Note: the PDK is modified. The flow below ran on ASAP7 with modified .lib files, in which the cells' delays, pin capacitances and power were randomly rescaled. The results are therefore not those of the original ASAP7. The other PDK files (.lef, .gds, wire RC) are unchanged.

File: config.mk
export PLATFORM = asap7
export DESIGN_NAME = clk_div_ctrl
export DESIGN_NICKNAME = d
export VERILOG_FILES = /design/src/rtl/clk_div_ctrl_pkg.sv /design/src/rtl/clk_div_ch.sv /design/src/rtl/clk_div_ctrl.sv
export SDC_FILE = /design/constraint.sdc
export NUM_CORES = 1
export LEC_CHECK = 0
export BC_NLDM_LIB_FILES = /design/modified/asap7sc7p5t_AO_RVT_FF_nldm_211120.lib /design/modified/asap7sc7p5t_INVBUF_RVT_FF_nldm_220122.lib /design/modified/asap7sc7p5t_OA_RVT_FF_nldm_211120.lib /design/modified/asap7sc7p5t_SIMPLE_RVT_FF_nldm_211120.lib /design/modified/asap7sc7p5t_SEQ_RVT_FF_nldm_220123.lib
export BUFFER_PORTS_ARGS = -buffer_cell BUFx4_ASAP7_75t_R
export CAP_MARGIN = 20
export CORE_ASPECT_RATIO = 0.75
export CORE_MARGIN = 1
export CORE_UTILIZATION = 61
export CORNER = BC
export DETAILED_ROUTE_END_ITERATION = 7
export MAX_ROUTING_LAYER = M5
export PLACE_DENSITY = 0.81
export SETUP_SLACK_MARGIN = 20.0
export SLEW_MARGIN = 30
export SYNTH_ARGS = -nofsm -noshare
export SYNTH_HDL_FRONTEND = slang
export SYNTH_SLANG_ARGS = --single-unit
File: constraint.sdc
# times in ps, capacitances in fF
create_clock -name clk -period 1310 [get_ports clk]
set_clock_uncertainty 15 [all_clocks]
set_input_delay 65.5 -clock clk [delete_from_list [all_inputs] [get_ports clk]]
set_output_delay 65.5 -clock clk [all_outputs]
set_load 5 [all_outputs]
File: src/rtl/clk_div_ctrl_pkg.sv
// Shared state encoding and constants for the clk_div_ctrl divided-clock bank.
package clk_div_ctrl_pkg;

   typedef enum logic [1:0] {
      OFF  = 2'd0,
      RUN  = 2'd1,
      PEND = 2'd2
   } ch_state_t;

   localparam int MIN_DIV    = 2;
   localparam int DEF_NUM_CH = 4;
   localparam int DEF_CNT_W  = 16;

endpackage

File: src/rtl/clk_div_ch.sv
// One divided-clock channel: period counter, OFF/RUN/PEND state and queued update.
// The align restart input exists only when CLK_DIV_CTRL_ALIGN_EN is defined.
module clk_div_ch
   import clk_div_ctrl_pkg::*;
#(
   parameter int CNT_W = DEF_CNT_W
) (
   input  logic             clk,
   input  logic             rst_n,
`ifdef CLK_DIV_CTRL_ALIGN_EN
   input  logic             align_i,
`endif
   input  logic             req_i,
   input  logic             req_en_i,
   input  logic [CNT_W-1:0] req_div_i,
   output logic             div_clk_o,
   output logic             tick_o,
   output logic             busy_o
);

   ch_state_t        st_q, st_d;
   logic [CNT_W-1:0] cnt_q, cnt_d;
   logic [CNT_W-1:0] n_q, n_d;
   logic [CNT_W-1:0] pdiv_q, pdiv_d;
   logic             pen_q, pen_d;
   logic             div_clk_q, tick_q;
   logic             wrap, restart, apply;

   assign wrap = (cnt_q == n_q - CNT_W'(1));

`ifdef CLK_DIV_CTRL_ALIGN_EN
   assign restart = align_i && (st_q != OFF);
`else
   assign restart = 1'b0;
`endif

   always_comb begin
      st_d   = st_q;
      cnt_d  = cnt_q;
      n_d    = n_q;
      pdiv_d = pdiv_q;
      pen_d  = pen_q;
      apply  = 1'b0;
      case (st_q)
         RUN, PEND: begin
            cnt_d = wrap ? '0 : cnt_q + CNT_W'(1);
            apply = (st_q == PEND) && (wrap || restart);
            if ((st_q == RUN) && req_i) begin
               st_d   = PEND;
               pdiv_d = req_div_i;
               pen_d  = req_en_i;
            end
            if (restart) begin
               cnt_d = '0;
            end
         end
         default: begin
            if (req_i && req_en_i) begin
               st_d  = RUN;
               n_d   = req_div_i;
               cnt_d = '0;
            end
         end
      endcase
      // A queued update only lands on a period boundary (or an align restart).
      if (apply) begin
         st_d  = pen_q ? RUN : OFF;
         n_d   = pen_q ? pdiv_q : n_q;
         cnt_d = '0;
      end
   end

   always_ff @(posedge clk) begin
      if (!rst_n) begin
         st_q      <= OFF;
         cnt_q     <= '0;
         n_q       <= CNT_W'(MIN_DIV);
         pdiv_q    <= CNT_W'(MIN_DIV);
         pen_q     <= 1'b0;
         div_clk_q <= 1'b0;
         tick_q    <= 1'b0;
      end else begin
         st_q      <= st_d;
         cnt_q     <= cnt_d;
         n_q       <= n_d;
         pdiv_q    <= pdiv_d;
         pen_q     <= pen_d;
         div_clk_q <= (st_d != OFF) && (cnt_d < (n_d >> 1));
         tick_q    <= (st_d != OFF) && (cnt_d == n_d - CNT_W'(1)) && !restart;
      end
   end

   assign div_clk_o = div_clk_q;
   assign tick_o    = tick_q;
   assign busy_o    = (st_q == PEND);

endmodule

File: src/rtl/clk_div_ctrl.sv
// Bank of NUM_CH programmable clock dividers: request decode, cfg_ready/cfg_err, align fan-out.
// Optional phase-align input is present only when CLK_DIV_CTRL_ALIGN_EN is defined.
module clk_div_ctrl
   import clk_div_ctrl_pkg::*;
#(
   parameter int NUM_CH = DEF_NUM_CH,
   parameter int CNT_W  = DEF_CNT_W
) (
   input  logic                      clk,
   input  logic                      rst_n,
`ifdef CLK_DIV_CTRL_ALIGN_EN
   input  logic                      align,
`endif
   input  logic                      cfg_valid,
   output logic                      cfg_ready,
   input  logic [$clog2(NUM_CH)-1:0] cfg_ch,
   input  logic [CNT_W-1:0]          cfg_div,
   input  logic                      cfg_en,
   output logic                      cfg_err,
   output logic [NUM_CH-1:0]         div_clk,
   output logic [NUM_CH-1:0]         tick,
   output logic [NUM_CH-1:0]         busy
);

   logic              cfg_acc, div_bad;
   logic              cfg_err_q, cfg_err_d;
   logic [NUM_CH-1:0] req;

   // Out-of-range channel numbers are accepted and silently dropped.
   assign cfg_ready = (int'(cfg_ch) < NUM_CH) ? !busy[cfg_ch] : 1'b1;
   assign cfg_acc   = cfg_valid && cfg_ready;
   assign div_bad   = cfg_en && (cfg_div < CNT_W'(MIN_DIV));
   assign cfg_err_d = cfg_acc && div_bad;

   always_ff @(posedge clk) begin
      if (!rst_n) begin
         cfg_err_q <= 1'b0;
      end else begin
         cfg_err_q <= cfg_err_d;
      end
   end

   assign cfg_err = cfg_err_q;

   for (genvar g = 0; g < NUM_CH; g++) begin : g_ch
      assign req[g] = cfg_acc && !div_bad && (int'(cfg_ch) == g);

      clk_div_ch #(
         .CNT_W (CNT_W)
      ) u_ch (
         .clk       (clk),
         .rst_n     (rst_n),
`ifdef CLK_DIV_CTRL_ALIGN_EN
         .align_i   (align),
`endif
         .req_i     (req[g]),
         .req_en_i  (cfg_en),
         .req_div_i (cfg_div),
         .div_clk_o (div_clk[g]),
         .tick_o    (tick[g]),
         .busy_o    (busy[g])
      );
   end

endmodule

File: asap7_excerpts/config.mk
# Excerpt of asap7/config.mk
# The design's config.mk overrides what is set with ?=.
export DONT_USE_CELLS          = *x1p*_ASAP7* *xp*_ASAP7*
export DONT_USE_CELLS          += SDF* ICG*
export MIN_ROUTING_LAYER       ?= M2
export MIN_CLK_ROUTING_LAYER   ?= M4
export MAX_ROUTING_LAYER       ?= M7
File: asap7_excerpts/tech.lef
# Excerpt of asap7/lef/asap7_tech_1x_201209.lef
LAYER M1
  TYPE ROUTING ;
  DIRECTION VERTICAL ;
  PITCH 0.036 ;
  WIDTH 0.018 ;
END M1
LAYER M2
  TYPE ROUTING ;
  DIRECTION HORIZONTAL ;
  WIDTH 0.018 ;
  PITCH 0.045 0.036 ;
END M2
LAYER M3
  TYPE ROUTING ;
  DIRECTION VERTICAL ;
  PITCH 0.036 ;
  WIDTH 0.018 ;
END M3
LAYER M4
  TYPE ROUTING ;
  DIRECTION HORIZONTAL ;
  PITCH 0.048 ;
  WIDTH 0.024 ;
END M4
LAYER M5
  TYPE ROUTING ;
  DIRECTION VERTICAL ;
  PITCH 0.048 ;
  WIDTH 0.024 ;
END M5
LAYER M6
  TYPE ROUTING ;
  DIRECTION HORIZONTAL ;
  PITCH 0.064 ;
  WIDTH 0.032 ;
END M6
LAYER M7
  TYPE ROUTING ;
  DIRECTION VERTICAL ;
  PITCH 0.064 ;
  WIDTH 0.032 ;
  TYPE ROUTING ;
  DIRECTION VERTICAL ;
END M7
# Excerpt of asap7/lef/asap7sc7p5t_28_R_1x_220121a.lef
SITE asap7sc7p5t
  CLASS CORE ;
  SIZE 0.054 BY 0.270 ;
END asap7sc7p5t
File: asap7_excerpts/setRC.tcl
# Excerpt of asap7/setRC.tcl
# kohm/um and fF/um, for estimates until the routed wires are extracted.
set_layer_rc -layer M2 -resistance 4.62311E-02 -capacitance 1.84542E-01
set_layer_rc -layer M3 -resistance 3.63251E-02 -capacitance 1.53955E-01
set_layer_rc -layer M4 -resistance 2.03083E-02 -capacitance 1.89434E-01
set_layer_rc -layer M5 -resistance 1.93005E-02 -capacitance 1.71593E-01
set_layer_rc -layer M6 -resistance 1.18619E-02 -capacitance 1.76146E-01
set_layer_rc -layer M7 -resistance 1.25311E-02 -capacitance 1.47030E-01
set_wire_rc -signal -resistance 3.23151E-02 -capacitance 1.73323E-01
set_wire_rc -clock -resistance 5.13971E-02 -capacitance 1.44549E-01
File: asap7_excerpts/modified/cells.lib
/* Modified .lib (not the original ASAP7 values) */
/* An excerpt, not the whole library; the values are the modified ones that the flow read. It holds,
   for a selection of cell families, the type with the most instances after synthesis of run 1. It
   also covers part of the worst setup path after layout of run 1. Some of that path's arcs have
   their delay table, with only the index points near the path's slews and loads. Where several
   tables fit an arc's edges, the slowest sets its delay; tables that set no delay on this path are
   left out. Further tables are examples, with their first few index points only. All files have the
   units and conditions of the first. Everything else is left out. */
/* /design/modified/asap7sc7p5t_AO_RVT_FF_nldm_211120.lib (modified) */
library (asap7sc7p5t_AO_RVT_FF_nldm_211120) {
  delay_model : table_lookup;
  capacitive_load_unit (1,ff);
  leakage_power_unit : "1pW";
  time_unit : "1ps";
  voltage_unit : "1V";
  input_threshold_pct_fall : 50;
  input_threshold_pct_rise : 50;
  nom_voltage : 0.77;
  output_threshold_pct_fall : 50;
  output_threshold_pct_rise : 50;
  slew_lower_threshold_pct_fall : 10;
  slew_lower_threshold_pct_rise : 10;
  slew_upper_threshold_pct_fall : 90;
  slew_upper_threshold_pct_rise : 90;
  lu_table_template (delay_template_7x7_x1) {
    variable_1 : input_net_transition;
    variable_2 : total_output_net_capacitance;
  }
  cell (AO211x2_ASAP7_75t_R) {
    area : 0.23328;
    pin (Y) {
      direction : output;
      function : "(A1 * A2) + (B) + (C)";
      max_capacitance : 92.16;
      timing () {
        related_pin : "B";
        timing_sense : positive_unate;
        timing_type : combinational;
        when : "(A1 * !A2 * !C)";
        cell_rise (delay_template_7x7_x1) {
          index_1 ("20, 40");
          index_2 ("1.44, 2.88, 5.76");
          values ( \
            "24.9289, 27.819, 32.7748", \
            "30.6637, 33.6564, 38.6495" \
          );
        }
      }
    }
    pin (A1) {
      direction : input;
      capacitance : 1.25879;
    }
    pin (A2) {
      direction : input;
      capacitance : 1.19282;
    }
    pin (B) {
      direction : input;
      capacitance : 1.13877;
    }
    pin (C) {
      direction : input;
      capacitance : 1.18952;
    }
  }
  cell (AO21x1_ASAP7_75t_R) {
    area : 0.08748;
    leakage_power () {
      value : 64.7919;
    }
    pin (Y) {
      direction : output;
      function : "(A1 * A2) + (B)";
      max_capacitance : 46.08;
    }
    pin (A1) {
      direction : input;
      capacitance : 0.78121;
    }
    pin (A2) {
      direction : input;
      capacitance : 0.799058;
    }
    pin (B) {
      direction : input;
      capacitance : 0.799423;
    }
  }
}
/* /design/modified/asap7sc7p5t_INVBUF_RVT_FF_nldm_220122.lib (modified) */
library (asap7sc7p5t_INVBUF_RVT_FF_nldm_211120) {
  lu_table_template (delay_template_7x7_x1) {
    variable_1 : input_net_transition;
    variable_2 : total_output_net_capacitance;
  }
  cell (BUFx2_ASAP7_75t_R) {
    area : 0.0729;
    leakage_power () {
      value : 80.0203;
    }
    pin (Y) {
      direction : output;
      function : "A";
      max_capacitance : 92.16;
      timing () {
        related_pin : "A";
        timing_sense : positive_unate;
        timing_type : combinational;
        cell_rise (delay_template_7x7_x1) {
          index_1 ("5, 10, 20");
          index_2 ("1.44, 2.88, 5.76");
          values ( \
            "14.5013, 17.1148, 21.749", \
            "16.2437, 18.8505, 23.4876", \
            "19.3317, 21.9222, 26.5475" \
          );
        }
      }
    }
    pin (A) {
      direction : input;
      capacitance : 0.617435;
    }
  }
  cell (INVx1_ASAP7_75t_R) {
    area : 0.04374;
    leakage_power () {
      value : 24.4622;
    }
    pin (Y) {
      direction : output;
      function : "!A";
      max_capacitance : 46.08;
      timing () {
        related_pin : "A";
        timing_sense : negative_unate;
        timing_type : combinational;
        cell_rise (delay_template_7x7_x1) {
          index_1 ("5, 10, 20");
          index_2 ("0.72, 1.44");
          values ( \
            "4.94214, 6.82132", \
            "6.34855, 8.42151", \
            "8.33889, 11.0924" \
          );
        }
      }
    }
    pin (A) {
      direction : input;
      capacitance : 0.868319;
    }
  }
}
/* /design/modified/asap7sc7p5t_OA_RVT_FF_nldm_211120.lib (modified) */
library (asap7sc7p5t_OA_RVT_FF_nldm_211120) {
  lu_table_template (delay_template_7x7_x1) {
    variable_1 : input_net_transition;
    variable_2 : total_output_net_capacitance;
  }
  cell (OA211x2_ASAP7_75t_R) {
    area : 0.11664;
    pin (Y) {
      direction : output;
      function : "(A1 * B * C) + (A2 * B * C)";
      max_capacitance : 92.16;
      timing () {
        related_pin : "A1";
        timing_sense : positive_unate;
        timing_type : combinational;
        cell_rise (delay_template_7x7_x1) {
          index_1 ("20, 40");
          index_2 ("1.44, 2.88");
          values ( \
            "19.515, 21.8859", \
            "23.2412, 25.645" \
          );
        }
      }
    }
    pin (A1) {
      direction : input;
      capacitance : 0.698104;
    }
    pin (A2) {
      direction : input;
      capacitance : 0.735841;
    }
    pin (B) {
      direction : input;
      capacitance : 0.563752;
    }
    pin (C) {
      direction : input;
      capacitance : 0.576967;
    }
  }
  cell (OA21x2_ASAP7_75t_R) {
    area : 0.10206;
    leakage_power () {
      value : 75.7715;
    }
    pin (Y) {
      direction : output;
      function : "(A1 * B) + (A2 * B)";
      max_capacitance : 92.16;
    }
    pin (A1) {
      direction : input;
      capacitance : 0.797681;
    }
    pin (A2) {
      direction : input;
      capacitance : 0.836552;
    }
    pin (B) {
      direction : input;
      capacitance : 0.820854;
    }
  }
}
/* /design/modified/asap7sc7p5t_SIMPLE_RVT_FF_nldm_211120.lib (modified) */
library (asap7sc7p5t_SIMPLE_RVT_FF_nldm_250407) {
  lu_table_template (delay_template_7x7) {
    variable_1 : input_net_transition;
    variable_2 : total_output_net_capacitance;
  }
  power_lut_template (power_template_7x7) {
    variable_1 : input_transition_time;
    variable_2 : total_output_net_capacitance;
  }
  cell (AND2x2_ASAP7_75t_R) {
    area : 0.08748;
    cell_leakage_power : 103.27;
    leakage_power () {
      value : 103.27;
    }
    pin (Y) {
      direction : output;
      function : "(A * B)";
      max_capacitance : 92.16;
    }
    pin (A) {
      direction : input;
      capacitance : 0.74084;
    }
    pin (B) {
      direction : input;
      capacitance : 0.755884;
    }
  }
  cell (AND4x1_ASAP7_75t_R) {
    area : 0.10206;
    pin (Y) {
      direction : output;
      function : "(A * B * C * D)";
      max_capacitance : 46.08;
      timing () {
        related_pin : "B";
        timing_sense : positive_unate;
        timing_type : combinational;
        cell_rise (delay_template_7x7) {
          index_1 ("40, 80");
          index_2 ("1.44, 2.88, 5.76, 11.52, 23.04");
          values ( \
            "42.4585, 49.6158, 62.0233, 84.6474, 128.679", \
            "49.2816, 56.5077, 68.923, 91.842, 136.105" \
          );
        }
      }
    }
    pin (A) {
      direction : input;
      capacitance : 0.861443;
    }
    pin (B) {
      direction : input;
      capacitance : 0.804155;
    }
    pin (C) {
      direction : input;
      capacitance : 0.801865;
    }
    pin (D) {
      direction : input;
      capacitance : 0.825373;
    }
  }
  cell (MAJx2_ASAP7_75t_R) {
    area : 0.13122;
    cell_leakage_power : 111.202;
    leakage_power () {
      value : 111.202;
    }
    pin (Y) {
      direction : output;
      function : "(A * B) + (A * C) + (B * C)";
      max_capacitance : 92.16;
      timing () {
        related_pin : "A";
        timing_sense : positive_unate;
        timing_type : combinational;
        cell_rise (delay_template_7x7) {
          index_1 ("5, 10");
          index_2 ("1.44, 2.88, 5.76");
          values ( \
            "13.2292, 15.2759, 18.7773", \
            "14.3789, 16.4225, 19.9153" \
          );
        }
      }
    }
    pin (A) {
      direction : input;
      capacitance : 0.640286;
    }
    pin (B) {
      direction : input;
      capacitance : 1.21318;
    }
    pin (C) {
      direction : input;
      capacitance : 1.04475;
    }
  }
  cell (NAND2x1_ASAP7_75t_R) {
    area : 0.08748;
    cell_leakage_power : 56.9578;
    leakage_power () {
      value : 56.9578;
    }
    pin (Y) {
      direction : output;
      function : "(!A) + (!B)";
      max_capacitance : 46.08;
      internal_power () {
        related_pin : "B";
        rise_power (power_template_7x7) {
          index_1 ("5, 10, 20");
          index_2 ("0.72, 1.44");
          values ( \
            "0.176115, 0.19255", \
            "0.160627, 0.174886", \
            "0.155152, 0.163682" \
          );
        }
      }
    }
    pin (A) {
      direction : input;
      capacitance : 1.35951;
    }
    pin (B) {
      direction : input;
      capacitance : 1.36149;
    }
  }
  cell (NAND3x1_ASAP7_75t_R) {
    area : 0.16038;
    pin (Y) {
      direction : output;
      function : "(!A) + (!B) + (!C)";
      max_capacitance : 46.08;
      timing () {
        related_pin : "A";
        timing_sense : negative_unate;
        timing_type : combinational;
        cell_fall (delay_template_7x7) {
          index_1 ("20, 40, 80");
          index_2 ("2.88, 5.76, 11.52");
          values ( \
            "20.0099, 28.7584, 45.2723", \
            "24.8381, 36.0445, 53.8214", \
            "30.254, 45.1749, 68.1722" \
          );
        }
      }
    }
    pin (A) {
      direction : input;
      capacitance : 1.79006;
    }
    pin (B) {
      direction : input;
      capacitance : 1.74127;
    }
    pin (C) {
      direction : input;
      capacitance : 1.6801;
    }
  }
  cell (NOR2x1_ASAP7_75t_R) {
    area : 0.08748;
    cell_leakage_power : 34.4047;
    leakage_power () {
      value : 34.4047;
    }
    pin (Y) {
      direction : output;
      function : "(!A * !B)";
      max_capacitance : 46.08;
      timing () {
        related_pin : "A";
        timing_sense : negative_unate;
        timing_type : combinational;
        cell_rise (delay_template_7x7) {
          index_1 ("5, 10");
          index_2 ("0.72, 1.44, 2.88");
          values ( \
            "7.61952, 9.74092, 13.8901", \
            "8.98815, 11.1773, 15.3472" \
          );
        }
      }
    }
    pin (A) {
      direction : input;
      capacitance : 1.51432;
    }
    pin (B) {
      direction : input;
      capacitance : 1.53482;
    }
  }
  cell (OR3x1_ASAP7_75t_R) {
    area : 0.08748;
    cell_leakage_power : 76.447;
    leakage_power () {
      value : 76.447;
    }
    pin (Y) {
      direction : output;
      function : "(A) + (B) + (C)";
      max_capacitance : 46.08;
      timing () {
        related_pin : "C";
        timing_sense : positive_unate;
        timing_type : combinational;
        cell_rise (delay_template_7x7) {
          index_1 ("20, 40, 80");
          index_2 ("2.88, 5.76");
          values ( \
            "28.34, 38.776", \
            "32.4752, 42.9808", \
            "37.7826, 48.2151" \
          );
        }
      }
    }
    pin (A) {
      direction : input;
      capacitance : 0.875951;
    }
    pin (B) {
      direction : input;
      capacitance : 0.821671;
    }
    pin (C) {
      direction : input;
      capacitance : 0.865999;
    }
  }
  cell (XNOR2x2_ASAP7_75t_R) {
    area : 0.16038;
    cell_leakage_power : 179.063;
    leakage_power () {
      value : 179.063;
    }
    pin (Y) {
      direction : output;
      function : "(A * B) + (!A * !B)";
      max_capacitance : 92.16;
      timing () {
        related_pin : "A";
        timing_sense : non_unate;
        timing_type : combinational;
        cell_rise (delay_template_7x7) {
          index_1 ("5, 10");
          index_2 ("1.44, 2.88, 5.76");
          values ( \
            "17.0029, 18.8622, 22.2003", \
            "17.9504, 19.8141, 23.1488" \
          );
        }
      }
      internal_power () {
        related_pin : "B";
        rise_power (power_template_7x7) {
          index_1 ("5, 10");
          index_2 ("1.44, 2.88, 5.76");
          values ( \
            "1.2172, 1.23641, 1.25271", \
            "1.20557, 1.22363, 1.24093" \
          );
        }
      }
    }
    pin (A) {
      direction : input;
      capacitance : 1.28787;
    }
    pin (B) {
      direction : input;
      capacitance : 1.20706;
    }
  }
}
/* /design/modified/asap7sc7p5t_SEQ_RVT_FF_nldm_220123.lib (modified) */
library (asap7sc7p5t_SEQ_RVT_FF_nldm_220123) {
  lu_table_template (delay_template_7x7) {
    variable_1 : input_net_transition;
    variable_2 : total_output_net_capacitance;
  }
  power_lut_template (passive_power_template_7x1) {
    variable_1 : input_transition_time;
  }
  cell (DFFHQNx1_ASAP7_75t_R) {
    area : 0.2916;
    leakage_power () {
      value : 126.586;
    }
    pin (QN) {
      direction : output;
      function : "IQN";
      max_capacitance : 46.08;
      timing () {
        related_pin : "CLK";
        timing_sense : non_unate;
        timing_type : rising_edge;
        cell_rise (delay_template_7x7) {
          index_1 ("20, 40");
          index_2 ("5.76, 11.52, 23.04");
          values ( \
            "51.3257, 66.0061, 93.978", \
            "54.7379, 69.4181, 97.394" \
          );
        }
      }
    }
    pin (CLK) {
      direction : input;
      capacitance : 0.704713;
      internal_power () {
        when : "(!D * !QN)";
        fall_power (passive_power_template_7x1) {
          index_1 ("5, 10");
          values ( \
            "0.47446, 0.47063" \
          );
        }
      }
    }
    pin (D) {
      direction : input;
      capacitance : 0.838823;
    }
    ff (IQN,IQNN) {
      clocked_on : "CLK";
      next_state : "!D";
    }
  }
}
(results with the modified .lib)
## Cells and area after synthesis of run 1, for the excerpt's cell types

Instances and area:

| cell type | count | total area (µm²) |
|---|---|---|
| DFFHQNx1 | 213 | 62.111 |
| NAND2x1 | 158 | 13.822 |
| INVx1 | 148 | 6.474 |
| AND2x2 | 146 | 12.772 |
| BUFx2 | 143 | 10.425 |
| XNOR2x2 | 125 | 20.048 |
| OA21x2 | 112 | 11.431 |
| AO21x1 | 111 | 9.710 |
| OR3x1 | 108 | 9.448 |
| OA211x2 | 105 | 12.247 |
| NOR2x1 | 105 | 9.185 |
| AND4x1 | 44 | 4.491 |
| MAJx2 | 18 | 2.362 |
| NAND3x1 | 15 | 2.406 |
| AO211x2 | 7 | 1.633 |
| types not in the excerpt (35) | 549 | 68.424 |
| total | 2107 | 256.987 |

## Worst setup path after layout of run 1, arc by arc

With extracted wires. A load is pins plus wire; the timer also models wire resistance, so a delay can differ from the table's value at that load.

- Kind: register to register
- Clock arrival at the launching flip-flop: 73.6 ps

Arcs:

| cell type | timing arc | transitions | input wire delay (ps) | slew at the input (ps) | load (fF) | cell delay (ps) | arrival at the output (ps) |
|---|---|---|---|---|---|---|---|
| DFFHQNx1 | CLK -> QN | rise -> rise | 0.0 | 23.0 | 7.62 | 56.3 | 129.9 |
| AND4x1 | B -> Y | rise -> rise | 0.5 | 49.9 | 15.39 | 100.2 | 230.5 |
| AND4x1 | A -> Y | rise -> rise | 2.5 | 145.2 | 4.31 | 73.3 | 306.4 |
| AND3x1 | B -> Y | rise -> rise | 0.5 | 48.7 | 2.42 | 41.9 | 348.7 |
| AO211x2 | B -> Y | rise -> rise | 0.1 | 28.7 | 0.78 | 26.1 | 374.9 |
| AND5x1 | B -> Y | rise -> rise | 0.1 | 8.6 | 14.18 | 91.0 | 465.9 |
| AND3x1 | A -> Y | rise -> rise | 4.6 | 137.3 | 5.90 | 70.3 | 540.8 |
| OR3x1 | C -> Y | rise -> rise | 1.3 | 59.8 | 4.78 | 41.7 | 583.7 |
| AND4x1 | B -> Y | rise -> rise | 0.5 | 43.9 | 3.18 | 51.4 | 635.7 |
| AND5x1 | C -> Y | rise -> rise | 0.4 | 37.6 | 3.30 | 58.1 | 694.1 |
| AND3x2 | B -> Y | rise -> rise | 0.3 | 39.9 | 5.79 | 50.2 | 744.6 |
| NAND3x1 | A -> Y | rise -> fall | 0.4 | 34.8 | 5.58 | 33.3 | 778.3 |
| AOI21x1 | B -> Y | fall -> rise | 0.3 | 50.0 | 0.98 | 19.3 | 798.0 |
| OA211x2 | A1 -> Y | rise -> rise | 0.1 | 22.6 | 0.74 | 18.8 | 816.9 |
| AND5x1 | B -> Y | rise -> rise | 0.1 | 6.7 | 0.92 | 39.8 | 856.8 |

- Arrival: 856.8 ps
- Data required time: 1360.4 ps
- Setup slack: 503.6 ps

(results with the modified .lib)
==> impl.org, run 1 <==
** Outcome
- Run status :: completed

** Worst setup path
- The worst setup path is launched from a flip-flop.
- Critical path data required time :: 1360 ps
- Master of the slowest instance on the critical path :: AND4x1
- Endpoint class of the critical path :: flip-flop
- Max incr delay on CP :: 100 ps
- WS Path Type :: reg -> reg
- Of all nets on the critical path, the largest fanout is 14.
- CP arrival :: around 860 ps
- Walking the worst path, the cells encountered are AND4x1 > AND4x1 > AND3x1 > AO211x2 > AND5x1 > AND3x1 > OR3x1 > AND4x1 > AND5x1 > AND3x2 > NAND3x1 > AOI21x1 > OA211x2 > AND5x1.
- The number of buffers and inverters on the critical path is 0.
- The kind of cell with the highest combined delay along the critical path is simple AND/OR/NAND/NOR gates.

** Global route
- Via count of the first global-routing pass :: 16600
- M4 track utilization from global routing :: under 10%
- M2 capacity usage during global routing :: about a third
- Global routing used 16.9% of the available tracks.
- Pin count of the biggest net entering global routing :: 105
- For this run the aggregate overflow at the end of global routing stands at 0.
- Global routing consumed, on the M3 layer, roughly a quarter of the routing resources.
- M2 is the most crowded layer.
- The first global-routing pass estimated 8690 um of wire.

** Routing
- Total Routed Length :: 5650 um
- Total vias in the final route :: between 15000 and 20000
- Routed M4 length :: approximately 700 um
- In the detailed route, the total length drawn on M3 is around 2600 um.
- ANT nets after route :: 0
- Dividing the detail-routed via count by the number of cells gives 8.94.
- DRC violation count after routing :: 0
- WL M2 :: 2230 um
- The detailed router finished its first iteration with between 400 and 500 violations.
- Dividing the detail-routed wire length by the instance count gives between 2 and 3 um.
- The first TritonRoute pass finished after 6 iterations.

** Floorplanning
- Area of the core :: 415 um^2
- Total number of placement rows :: 65
- Measured along the y axis, the die boundary spans 19.8 um.
- The die covers 508 um^2.
- Once the floorplan was initialized, standard cells occupied 61.9% of the core.
- The die is 25.7 um wide.
- For this design the top-level I/O count stands at 36.

** Power and ir drop
- For this design the ratio of total power to cell area is 1750 nW/um^2.
- In this run the static leakage power is 170 nW.
- Max IR drop VDD :: 1030 uV

** STA
- The final count of pins violating max slew is 0.
- Setup repair after global routing left no endpoint under its margin.
- Final min period :: 806 ps
- After layout, the worst setup slack is 504 ps.
- The final-report hold violation count is 0.
- Based on the critical path, the design can be clocked at up to 1.24 GHz.
- At the pin with the least slew margin, the transition time is 207 ps.
- Final-layout setup total negative slack :: 0 ps
- Worst slew margin relative to its limit :: 35.3%
- Setup violations remaining at the end of the flow were counted as 0.
- Post-route fraction of the period consumed by the critical path :: between 60% and 70%

** Cells and area
- Nets@finish :: 2023
- Fraction of the core area covered by cells at the end of the flow :: 62.0%
- Area added between synthesis and finish :: 0.165%
- The library cells used most frequently in the layout, excluding fill and tap cells, are 213 x DFFHQNx1, 158 x NAND2x1, 147 x INVx1.
- Cells with a size suffix above 1 make up 36.7% of the layout.
- Most common cell after layout, fill and taps aside :: DFFHQNx1
- N_diodes :: 0

** Clock network
- The tree is rooted in a BUFx8.
- Clock latency on the worst-skew pair, taken at its later pin, is 76 ps.
- Clock-pin slew was measured on the worst setup and hold paths at roughly 25 ps.
- Gates resized during post-CTS repair numbered 0.
- Hold bufs inserted after CTS :: 0
- The clock net in this run drives a total of about 210 sinks.
- Maximum root-to-sink buffer count :: 3
- Post-CTS Repair Setup Buffers :: 0
- H-tree Lvls :: 1
- Clock tree from TritonCTS :: done
- Counting the buffers created by CTS gives 13.

** Synthesis
- Number of register bits inferred by synthesis :: 213
- Yosys synthesis warning count :: 1
- Summed instance area of the synthesized netlist :: 257 um^2
- Gate count after technology mapping :: roughly 2100
- After synthesis, the share of flip-flops with an asynchronous set or reset is 0%.
- Number of nets produced by synthesis :: between 2000 and 2500
- The most used flip-flop cell after synthesis is DFFHQNx1.
- Counting distinct cell types in the post-synthesis netlist gives 50.
- Seq/Total Area, Yosys :: 24.2%
- Summed over all instances, the cell type with the most area after synthesis is DFFHQNx1.
- Largest cells by area after synthesis :: DFFHQNx1 24%, XNOR2x2 7.8%, NAND2x1 5.4%
- After synthesis, the mean cell area works out to 0.122 um^2.
- In this run the biggest area consumer among cell types represents roughly a quarter of the synthesized area.

** Placement
- Buffers placed on the I/O ports in this run total 35.
- Global placement routability congestion :: 0.674
- At the placement stage, the worst setup path has a slack of 514 ps.
- Once detailed placement completed, the half-perimeter wirelength came to 4230 um.

** Flow run
- Number of max-cap violations :: 0

** Worst hold path
- The min-delay analysis places its worst path in the category in -> reg.
[cells by family after synthesis]
group | synth area share [%]
simple gates | 30.5
fa+ha+maj | 0.919
buf+inv | 7.21
xor+xnor | 11.6
flops | 24.2
compound gates | 25.6
[Yosys cell counts, drive strengths merged (60+ instances only)]
| master | count |
|---|---|
| DFFHQN | 213 |
| BUF | 159 |
| NAND2 | 159 |
| INV | 148 |
| AND2 | 147 |
| XNOR2 | 126 |
| OA21 | 112 |
| AO21 | 111 |
| OR3 | 109 |
| NOR2 | 105 |
| OA211 | 105 |
| AND3 | 89 |
| OAI21 | 70 |
| XOR2 | 60 |
[path summary, 6_finish.rpt]
| check | slack, ps | to | startpoint | depth (start not counted) |
|---|---|---|---|---|
| worst min register to register | 36 | g_ch[3].u_ch.pdiv_q[1]$_SDFFE_PN1P_ | g_ch[3].u_ch.pdiv_q[1]$_SDFFE_PN1P_ | 2 |
| worst min-delay path | 8 | g_ch[2].u_ch.pdiv_q[10]$_SDFFE_PN0P_ | cfg_div[10] | 2 |
| worst max register to register | 504 | g_ch[1].u_ch.tick_o$_SDFF_PN0_ | g_ch[1].u_ch.n_q[1]$_SDFF_PN1_ | 14 |
| worst max-delay path | 504 | g_ch[1].u_ch.tick_o$_SDFF_PN0_ | g_ch[1].u_ch.n_q[1]$_SDFF_PN1_ | 14 |
[stage by stage]
step | hold WS, ps | std cells | total power [mW] | area, um^2
floorplan | 32.7 | 2107 | 0.237 | 257
global placement | 35.1 | 2116 | 0.244 | 253
detailed placement | 35.0 | 2116 | 0.245 | 253
CTS | 5.72 | 2137 | 0.450 | 257
global route | 4.02 | 2137 | 0.459 | 257
finish | 7.99 | 2137 | 0.450 | 257
[cell type report]
type                            count  area (um^2)
Clock buffer                       15         4.26
Clock inverter                      6        0.481
Fill cell                        2110          158
Inverter                          148         6.49
Multi-Input combinational cell   1587          176
Sequential cell                   213         62.1
Tap cell                          130         3.79
Timing Repair Buffer               38         3.89
[routing by layer]
metal / share of wire [%] / vias to the layer above
M4: 13 / 87
M3: 46 / 1363
M6: 0 / 0
M1: - / 7205
M5: 1.9 / 0
M7: 0 / -
M2: 40 / 10400
[flip-flops by register name, summed over array words and instances, names as in the netlist]
name                 flops
g_ch.u_ch.st_q           8
cfg_err                  1
g_ch.u_ch.n_q           64
g_ch.u_ch.tick_o         4
g_ch.u_ch.pen_q          4
g_ch.u_ch.cnt_q         64
g_ch.u_ch.pdiv_q        64
g_ch.u_ch.div_clk_o      4
[power breakdown]
group / internal, mW / switching [mW] / total (mW)
registers: 0.160 / 0.00380 / 0.164
logic: 0.0268 / 0.0484 / 0.0753
clock network: 0.0989 / 0.112 / 0.211
Note: power is estimated with default switching activity, not from simulation.
==> run 2, diff against run 1 <==
Settings changed: ABC_AREA set to 1.
Clock period 1310 ps to 805 ps, I/O delays scaled along.
(results with the modified .lib)
==> run 2 against run 1 <==
  * Non-clock buffer count up 31
  * Sequential share of layout area fell by 3.0 points
  * Area after synthesis up 11%
  * Maximum frequency rose by 24%
  * Die area up 10%
  * Setup slack lost 350 ps
  * Power rose by 150%
  * Critical path depth up 6
  * Routed wire length up 9.5%
  * Design area increased by 14%
==> impl.org, run 2 <==
** Power and ir drop
- Sw frac :: 44.7%
- Power per unit of standard cell area :: 3780 nW/um^2
- Share of total power in combinational logic :: 39.6%
- Sw power :: 0.498 mW
- Per report_power, the clock group accounts for 34.7% of the total.
- Sequential power share :: 25.7%
- Max IR drop VDD :: 2240 uV
- Summed over all cells, the static leakage comes to 179 nW.
- Internal power comes to 0.615 mW.
- Overall power consumption :: 1.11 mW

** Placement
- Routability-driven placement finished with a final weighted congestion of 0.679.
- The HPWL after detailed placement is 4760 um.
- Input and output buffers added on the ports amount to 35.
- Summing all placed instances gives a cell area of 287 um^2.
- Including well taps, the total number of placed cells is 2534.

** Clock network
- TritonCTS built the clock tree.
- Post-CTS timing repair inserted 0 buffers for setup.
- At the later pin of the worst-skew pair, clock insertion delay measures 76 ps.
- Clock-pin slew was measured on the worst setup and hold paths at 21 ps.
- Maximum root-to-sink buffer count :: 3
- In this run the clock root is driven by a BUFx8.
- Counting the buffers created by CTS gives 14.
- Count of clock tree sinks :: 213
- H-tree Lvls :: 1

** Global route
- Via count of the first global-routing pass :: between 15000 and 20000
- First-pass GRT wire length :: 9650 um
- Entering global routing, the biggest net connects 64 pins.
- The total overflow left after global routing is 0.
- Across every metal layer, demand over resource in global routing totals between 10% and 20%.

** Worst setup path
- WS Path Type :: reg -> reg
- Internal reg-to-reg setup slack :: approximately 150 ps
- Launch point of the critical path :: g_ch[2].u_ch.n_q[2]$_SDFF_PN0_
- Origin of the critical flop-to-flop path :: g_ch[2].u_ch.n_q[2]$_SDFF_PN0_
- In this run the critical register-to-register path is captured at g_ch[2].u_ch.tick_o$_SDFF_PN0_.
- The worst register-to-register path has a depth of 20.
- Endpoint class of the critical path :: flip-flop
- CP Max Fanout :: 11
- The critical path ends at g_ch[2].u_ch.tick_o$_SDFF_PN0_.
- STA puts the critical path data required time at 857 ps.
- Crit start category :: flip-flop
- CP arrival :: 705 ps

** Floorplanning
- Measured along the x axis, the die boundary spans 27.0 um.
- The die is 20.8 um tall.
- For this configuration, the core starts out at a cell density of 61.5%.
- The floorplan step defined a die boundary enclosing 560 um^2.
- The region available for standard cell placement spans ~460 um^2.
- 36 I/O pins were placed.
- The initialized floorplan defines 69 standard-cell rows.

** Routing
- Dividing the detail-routed via count by the number of cells gives slightly below 8.
- Total Routed Length :: roughly 6200 um
- Number of DRC markers in iteration 0 :: 380
- Total iterations of the first detailed-routing run :: 5
- ANT nets after route :: 0
- Dividing the detail-routed wire length by the instance count gives 2.40 um.
- DRC violation count after routing :: 0
- Total vias in the final route :: 20400

** STA
- Dividing the final minimum period by the clock period gives 81.0%.
- Number of endpoints with negative hold slack in the final report :: 0
- Summed over all failing endpoints, the final setup total negative slack is 0 ps.
- Smallest hold slack :: 2.45 ps
- Headroom to the max-slew limit came out at 28.0%.
- For the finished layout, the period the worst path requires is about 650 ps.
- RSZ-0062 raised after global routing :: no
- At the pin with the least slew margin, the transition time is about 230 ps.
- The final count of pins violating max slew came to 0.
- Highest clock rate :: around 1.5 GHz
- Setup violations remaining at the end of the flow were counted as 0.

** Cells and area
- Share of cells above drive strength 1 :: between 20 and 30%
- The library cells used most frequently in the layout, excluding fill and tap cells, are 409 x NOR2x1, 317 x INVx1, 237 x AO21x1.
- The largest registers in the layout are g_ch.u_ch.cnt_q (64), g_ch.u_ch.n_q (64), g_ch.u_ch.pdiv_q (64).
- Most common cell after layout, fill and taps aside :: NOR2x1
- After filler insertion, the fill cell instance count of the layout stands at about 2300.
- The repair_antennas step left the layout with diodes totalling 0.
- Combined area of the multi-input logic cells :: 200 um^2
- Once layout is complete, the cells apart from fillers number about 2600.
- At the end of the flow, the number of nets in the layout was 2456.
- Area added between synthesis and finish :: 2.90%
- Total area of sequential cells :: 62.1 um^2
- Final design area excluding fillers :: 294 um^2

** Synthesis
- Gate count after technology mapping :: ~2500
- Among all flip-flop cells after synthesis, the most frequent one is DFFHQNx1.
- Synthesis inferred 213 register bits.
- Number of library cell types mapped by synthesis :: 46
- Summed instance area of the synthesized netlist :: 286 um^2
- Avg Synthesized Cell Area :: 0.116 um^2
- Most numerous cell in the Yosys netlist :: NOR2x1
- For this run, the number of Yosys warnings is 1.
- After synthesis, the share of flip-flops with an asynchronous set or reset is 0%.
- Seq/Total Area, Yosys :: 21.7%
- In the post-synthesis netlist, the biggest area contributors are DFFHQNx1 22%, NOR2x1 13%, XOR2x2 12%.
- Commonest cells in the netlist :: 409 x NOR2x1, 318 x INVx1, 237 x AO21x1
- The synthesized design spends more area on one cell type than any other, namely DFFHQNx1.
- Number of nets produced by synthesis :: 2480
- After synthesis, the largest area contributor takes up 21.7% of total cell area.

** Outcome
- Run status :: completed

** Flow run
- The tool flagged a number of max-cap violations equal to 0.

** Worst hold path
- Path category of the worst min-delay check :: in -> reg
[run 2: critical path, cell delays in order, from the launching register on]
cell	delay, ps
DFFHQNx1	48
AND4x2	65
NAND2x2	37
NOR3x1	18
XOR2x2	25
NOR2x1	13
OAI21x1	11
INVx2	8
NAND3x1	77
INVx2	43
NAND2x2	52
AOI211x1	24
AOI21x1	39
INVx2	20
NAND2x2	29
NOR3x1	28
OAI21x1	19
XOR2x2	25
OA21x2	14
NAND2x1	12
NOR2x1	10
[run 2: repair_timing]
action	4_1_cts	5_1_grt
endpoints found under the setup margin	0	0
hold endpoints to repair	19	0
gates resized for setup	0	0
hold buffers	22	0
[run 2: worst min path at each step]
stage	slack (ps)	start	end	cells after the start
after floorplan	18	g_ch[0].u_ch.pdiv_q[1]$_SDFFE_PN1P_	g_ch[0].u_ch.pdiv_q[1]$_SDFFE_PN1P_	1
after global placement	19	g_ch[0].u_ch.pdiv_q[1]$_SDFFE_PN1P_	g_ch[0].u_ch.pdiv_q[1]$_SDFFE_PN1P_	1
after detailed placement	20	g_ch[0].u_ch.pdiv_q[1]$_SDFFE_PN1P_	g_ch[0].u_ch.pdiv_q[1]$_SDFFE_PN1P_	1
after CTS	0.8	cfg_div[7]	g_ch[2].u_ch.pdiv_q[7]$_SDFFE_PN0P_	4
after global routing	3	cfg_div[7]	g_ch[2].u_ch.pdiv_q[7]$_SDFFE_PN0P_	4
final	2	cfg_div[7]	g_ch[2].u_ch.pdiv_q[7]$_SDFFE_PN0P_	4
[run 2: metrics by stage]
step / worst slack (ps) / util [%]
2_1_floorplan: 257 / -
3_3_place_gp: 168 / 61.5
3_5_place_dp: 159 / 61.8
4_1_cts: 159 / 63.3
5_1_grt: 136 / 63.3
6_report: 153 / 63.3
[run 2: area by class of cell]
cell class,count,area share (%)
clock buffers,20,1.79
multi-input cells,1799,68.1
inverters,337,5.14
clock inverters,4,0.124
well taps,138,1.37
flip-flops and latches,213,21.1
repair buffers,69,2.39
[run 2: kinds of logic after synthesis]
family	Yosys count	share of synthesized area, %
DFF	213	21.7
adders and majority gates	13	0.596
xor gates and xnor gates	244	13.7
and+or+nand+nor	826	29.1
AOI/OAI and AO/OA	716	26.7
buffers and inverters	446	8.23
[run 2: power groups by stage]
| stage | clock network (mW) | registers, mW | logic, mW |
|---|---|---|---|
| 2_1_floorplan | 0 | 0.290 | 0.398 |
| 3_3_place_gp | 0 | 0.296 | 0.431 |
| 3_5_place_dp | 0 | 0.296 | 0.436 |
| 4_1_cts | 0.386 | 0.286 | 0.440 |
| 5_1_grt | 0.396 | 0.286 | 0.456 |
| 6_report | 0.386 | 0.286 | 0.441 |
[run 2: metal layers]
metal  GRT usage, %  up-vias  routed length [um]
M1                -     7883                   -
M2             33.3    11200                2340
M3             26.5     1285                2940
M4             2.92       75                 828
M5             1.11        0                  77
M6                -        0                   0
M7                -        -                   0
==> run 3, diff against run 2 <==
Clock period 805 ps to 650 ps, I/O delays scaled along.
(results with the modified .lib)
==> run 3 against run 2 <==
  * Via count increased by 1.2%
  * Critical path type unchanged
  * Flip-flop and latch count is the same
  * Power rose by 25%
  * Setup slack got worse by 100 ps
  * Critical endpoint is now g_ch[0].u_ch.tick_o$_SDFF_PN0_
  * Largest power group unchanged
  * Final cell count up 1.3%
  * Utilization rose by 0.50 points
  * Critical path depth is 2 higher
  * Routed wire length up 1.5%
==> impl.org, run 3 (synthesis gave the netlist of run 2 again) <==
** STA
- Static timing analysis puts the maximum clock frequency at 1.67 GHz.
- Number of endpoints with negative hold slack in the final report :: 0
- Worst slew margin relative to its limit :: about 40%
- Post-route fraction of the period consumed by the critical path :: 92.0%
- Setup total negative slack on the finished layout was measured at 0 ps.
- For the pin with the worst max-slew slack, the measured transition is 192 ps.
- Setup violations remaining at the end of the flow were counted as 0.
- Max-slew violation count :: 0
- RSZ-0062 raised after global routing :: no
- For the finished layout, the period the worst path requires is roughly 600 ps.

** Cells and area
- Count of filler cells inserted in the layout :: approximately 2400
- Relative to the synthesized area, the layout overhead comes to 3.71%.
- Cells with a size suffix above 1 make up 29.6% of the layout.
- Registers with the highest flip-flop counts :: g_ch.u_ch.cnt_q (64), g_ch.u_ch.n_q (64), g_ch.u_ch.pdiv_q (64)
- In the final layout, the multi-input gates occupy 200 um^2.
- Total area of sequential cells :: 62.1 um^2
- Nets@finish :: approximately 2500
- Most common cell after layout, fill and taps aside :: NOR2x1
- In the layout the commonest cells are 409 x NOR2x1, 317 x INVx1, 237 x AO21x1.
- N_diodes :: 0

** Routing
- For this block, the initial DRC count from the detailed router was between 400 and 500.
- After detailed routing, the average wire length per cell comes to 2.40 um.
- For this block, the via count after detailed routing is 20700.
- Summed over all layers, the routed wires come to 6280 um.
- Dividing the detail-routed via count by the number of cells gives ~7.9.
- For this run, design rule violations remaining after detail routing come to 0.
- ANT nets after route :: 0
- The first detailed-routing pass ran for 4 iterations.

** Placement
- DP Wirelength :: 4840 um
- Buffers placed on the I/O ports in this run total 35.
- Global placement routability congestion :: 0.651

** Global route
- Via count of the first global-routing pass :: roughly 19000
- Global routing consumed, over all layers together, 17.3% of the routing resources.
- Leftover overflow at the end of global routing :: 0
- The first global-routing pass estimated 9690 um of wire.
- Entering global routing, the biggest net connects 69 pins.

** Flow run
- Number of max-cap violations :: 0

** Clock network
- H-tree Lvls :: 1
- Latest clock arrival within the worst-skew pair :: 76 ps
- Clock-pin slew was measured on the worst setup and hold paths at slightly above 20 ps.
- Count of clock tree sinks :: 213
- Clock tree from TritonCTS :: done
- Number of gates resized after cts :: 0
- Number of CTS-inserted buffers :: 14
- The clock passes through at most 3 buffers.
- CTS placed an instance of BUFx8 at the clock tree root.

** Power and ir drop
- In this run the static leakage power is 182 nW.
- Power per unit of standard cell area :: 4670 nW/um^2
- Power comes to 1.39 mW.
- IR analysis of the VDD net gives a maximum drop of between 2000 and 2500 uV.

** Worst setup path
- Of all nets on the critical path, the largest fanout is 11.
- Critical path data required time :: 709 ps
- STA classifies the critical path startpoint as a flip-flop.
- CP arrival :: 657 ps
- Endpoint class of the critical path :: flip-flop
- WS Path Type :: reg -> reg

** Floorplanning
- Initial cell density of the core :: between 60% and 70%
- Area of the core :: 465 um^2
- In this run the vertical extent of the chip is approximately 21 um.
- Total number of placement rows :: 69
- Pin placement for this block handled 36 I/O pins.
- Measured along the x axis, the die boundary spans 27.0 um.
- The floorplan step defined a die boundary enclosing 560 um^2.

** Outcome
- Run status :: completed

** Worst hold path
- The tightest min-delay check is of the in -> reg type.
## run 3: changes by cell type in the layout (fill, tap and decap cells not counted), sizes merged
cell | before | now
BUF | 89 | 124
INV | 341 | 340
## run 3: routing by layer
metal | share of wire (%) | vias up | wire (um) | track usage (%)
M7 | 0 | - | 0 | -
M6 | 0 | 0 | 0 | -
M5 | 1.0 | 0 | 64 | 1.07
M4 | 13 | 73 | 809 | 2.90
M3 | 48 | 1289 | 3040 | 27.0
M2 | 38 | 11400 | 2360 | 33.3
M1 | - | 7952 | - | -
## run 3: what timing repair did
| action | in CTS | in global routing |
|---|---|---|
| setup endpoints to repair | 0 | 4 |
| hold buffers | 29 | 1 |
| hold endpoints to repair | 30 | 1 |
| setup buffers | 0 | 13 |
## run 3: through the flow
stage | setup slack [ps] | cells | hold slack, ps | cell area, um^2 | utilization (%)
after floorplan | 102 | 2458 | 18.3 | 286 | -
after global placement | 47.0 | 2548 | 19.1 | 288 | 61.9
after detailed placement | 34.9 | 2548 | 19.3 | 288 | 61.9
after CTS | 38.1 | 2600 | 0.353 | 295 | 63.5
after global routing | 32.4 | 2614 | 0.612 | 297 | 63.8
final | 51.7 | 2614 | 3.56 | 297 | 63.8
## run 3: final cells by class
| type | instances | share of cell area, % |
|---|---|---|
| flip-flops and latches | 213 | 20.9 |
| clock buffers | 20 | 1.82 |
| well taps | 138 | 1.36 |
| inverters | 337 | 5.10 |
| multi-input cells | 1799 | 67.5 |
| repair buffers | 104 | 3.15 |
| clock inverters | 3 | 0.0835 |
## run 3: critical path, stage by stage (launching register included)
cell,delay [ps]
DFFHQNx1,51
NAND2x2,33
NOR2x2,30
NAND3x2,41
NOR2x2,23
NAND2x1,21
XNOR2x2,26
AND2x4,28
NAND2x2,23
NOR2x2,18
NAND2x2,45
NOR2x1,30
OAI21x1,17
NOR2x2,17
OAI21x1,21
XOR2x2,30
INVx1,8
OAI21x1,10
NOR3x1,16
NAND2x1,25
NOR3x1,21
NAND2x1,21
NOR2x1,12
## run 3: final timing paths
check	end	from	cells past startpoint	slack, ps
min reg2reg	g_ch[0].u_ch.pdiv_q[1]$_SDFFE_PN1P_	g_ch[0].u_ch.pdiv_q[1]$_SDFFE_PN1P_	1	20
min	g_ch[1].u_ch.pdiv_q[8]$_SDFFE_PN0P_	cfg_div[8]	4	4
max	g_ch[0].u_ch.tick_o$_SDFF_PN0_	g_ch[0].u_ch.n_q[0]$_SDFF_PN0_	22	52
max reg2reg	g_ch[0].u_ch.tick_o$_SDFF_PN0_	g_ch[0].u_ch.n_q[0]$_SDFF_PN0_	22	52
## run 3: power breakdown
part,switching (mW),internal (mW)
Clock,0.236,0.246
Combinational,0.362,0.189
Sequential,0.0196,0.334
Total,0.617,0.769
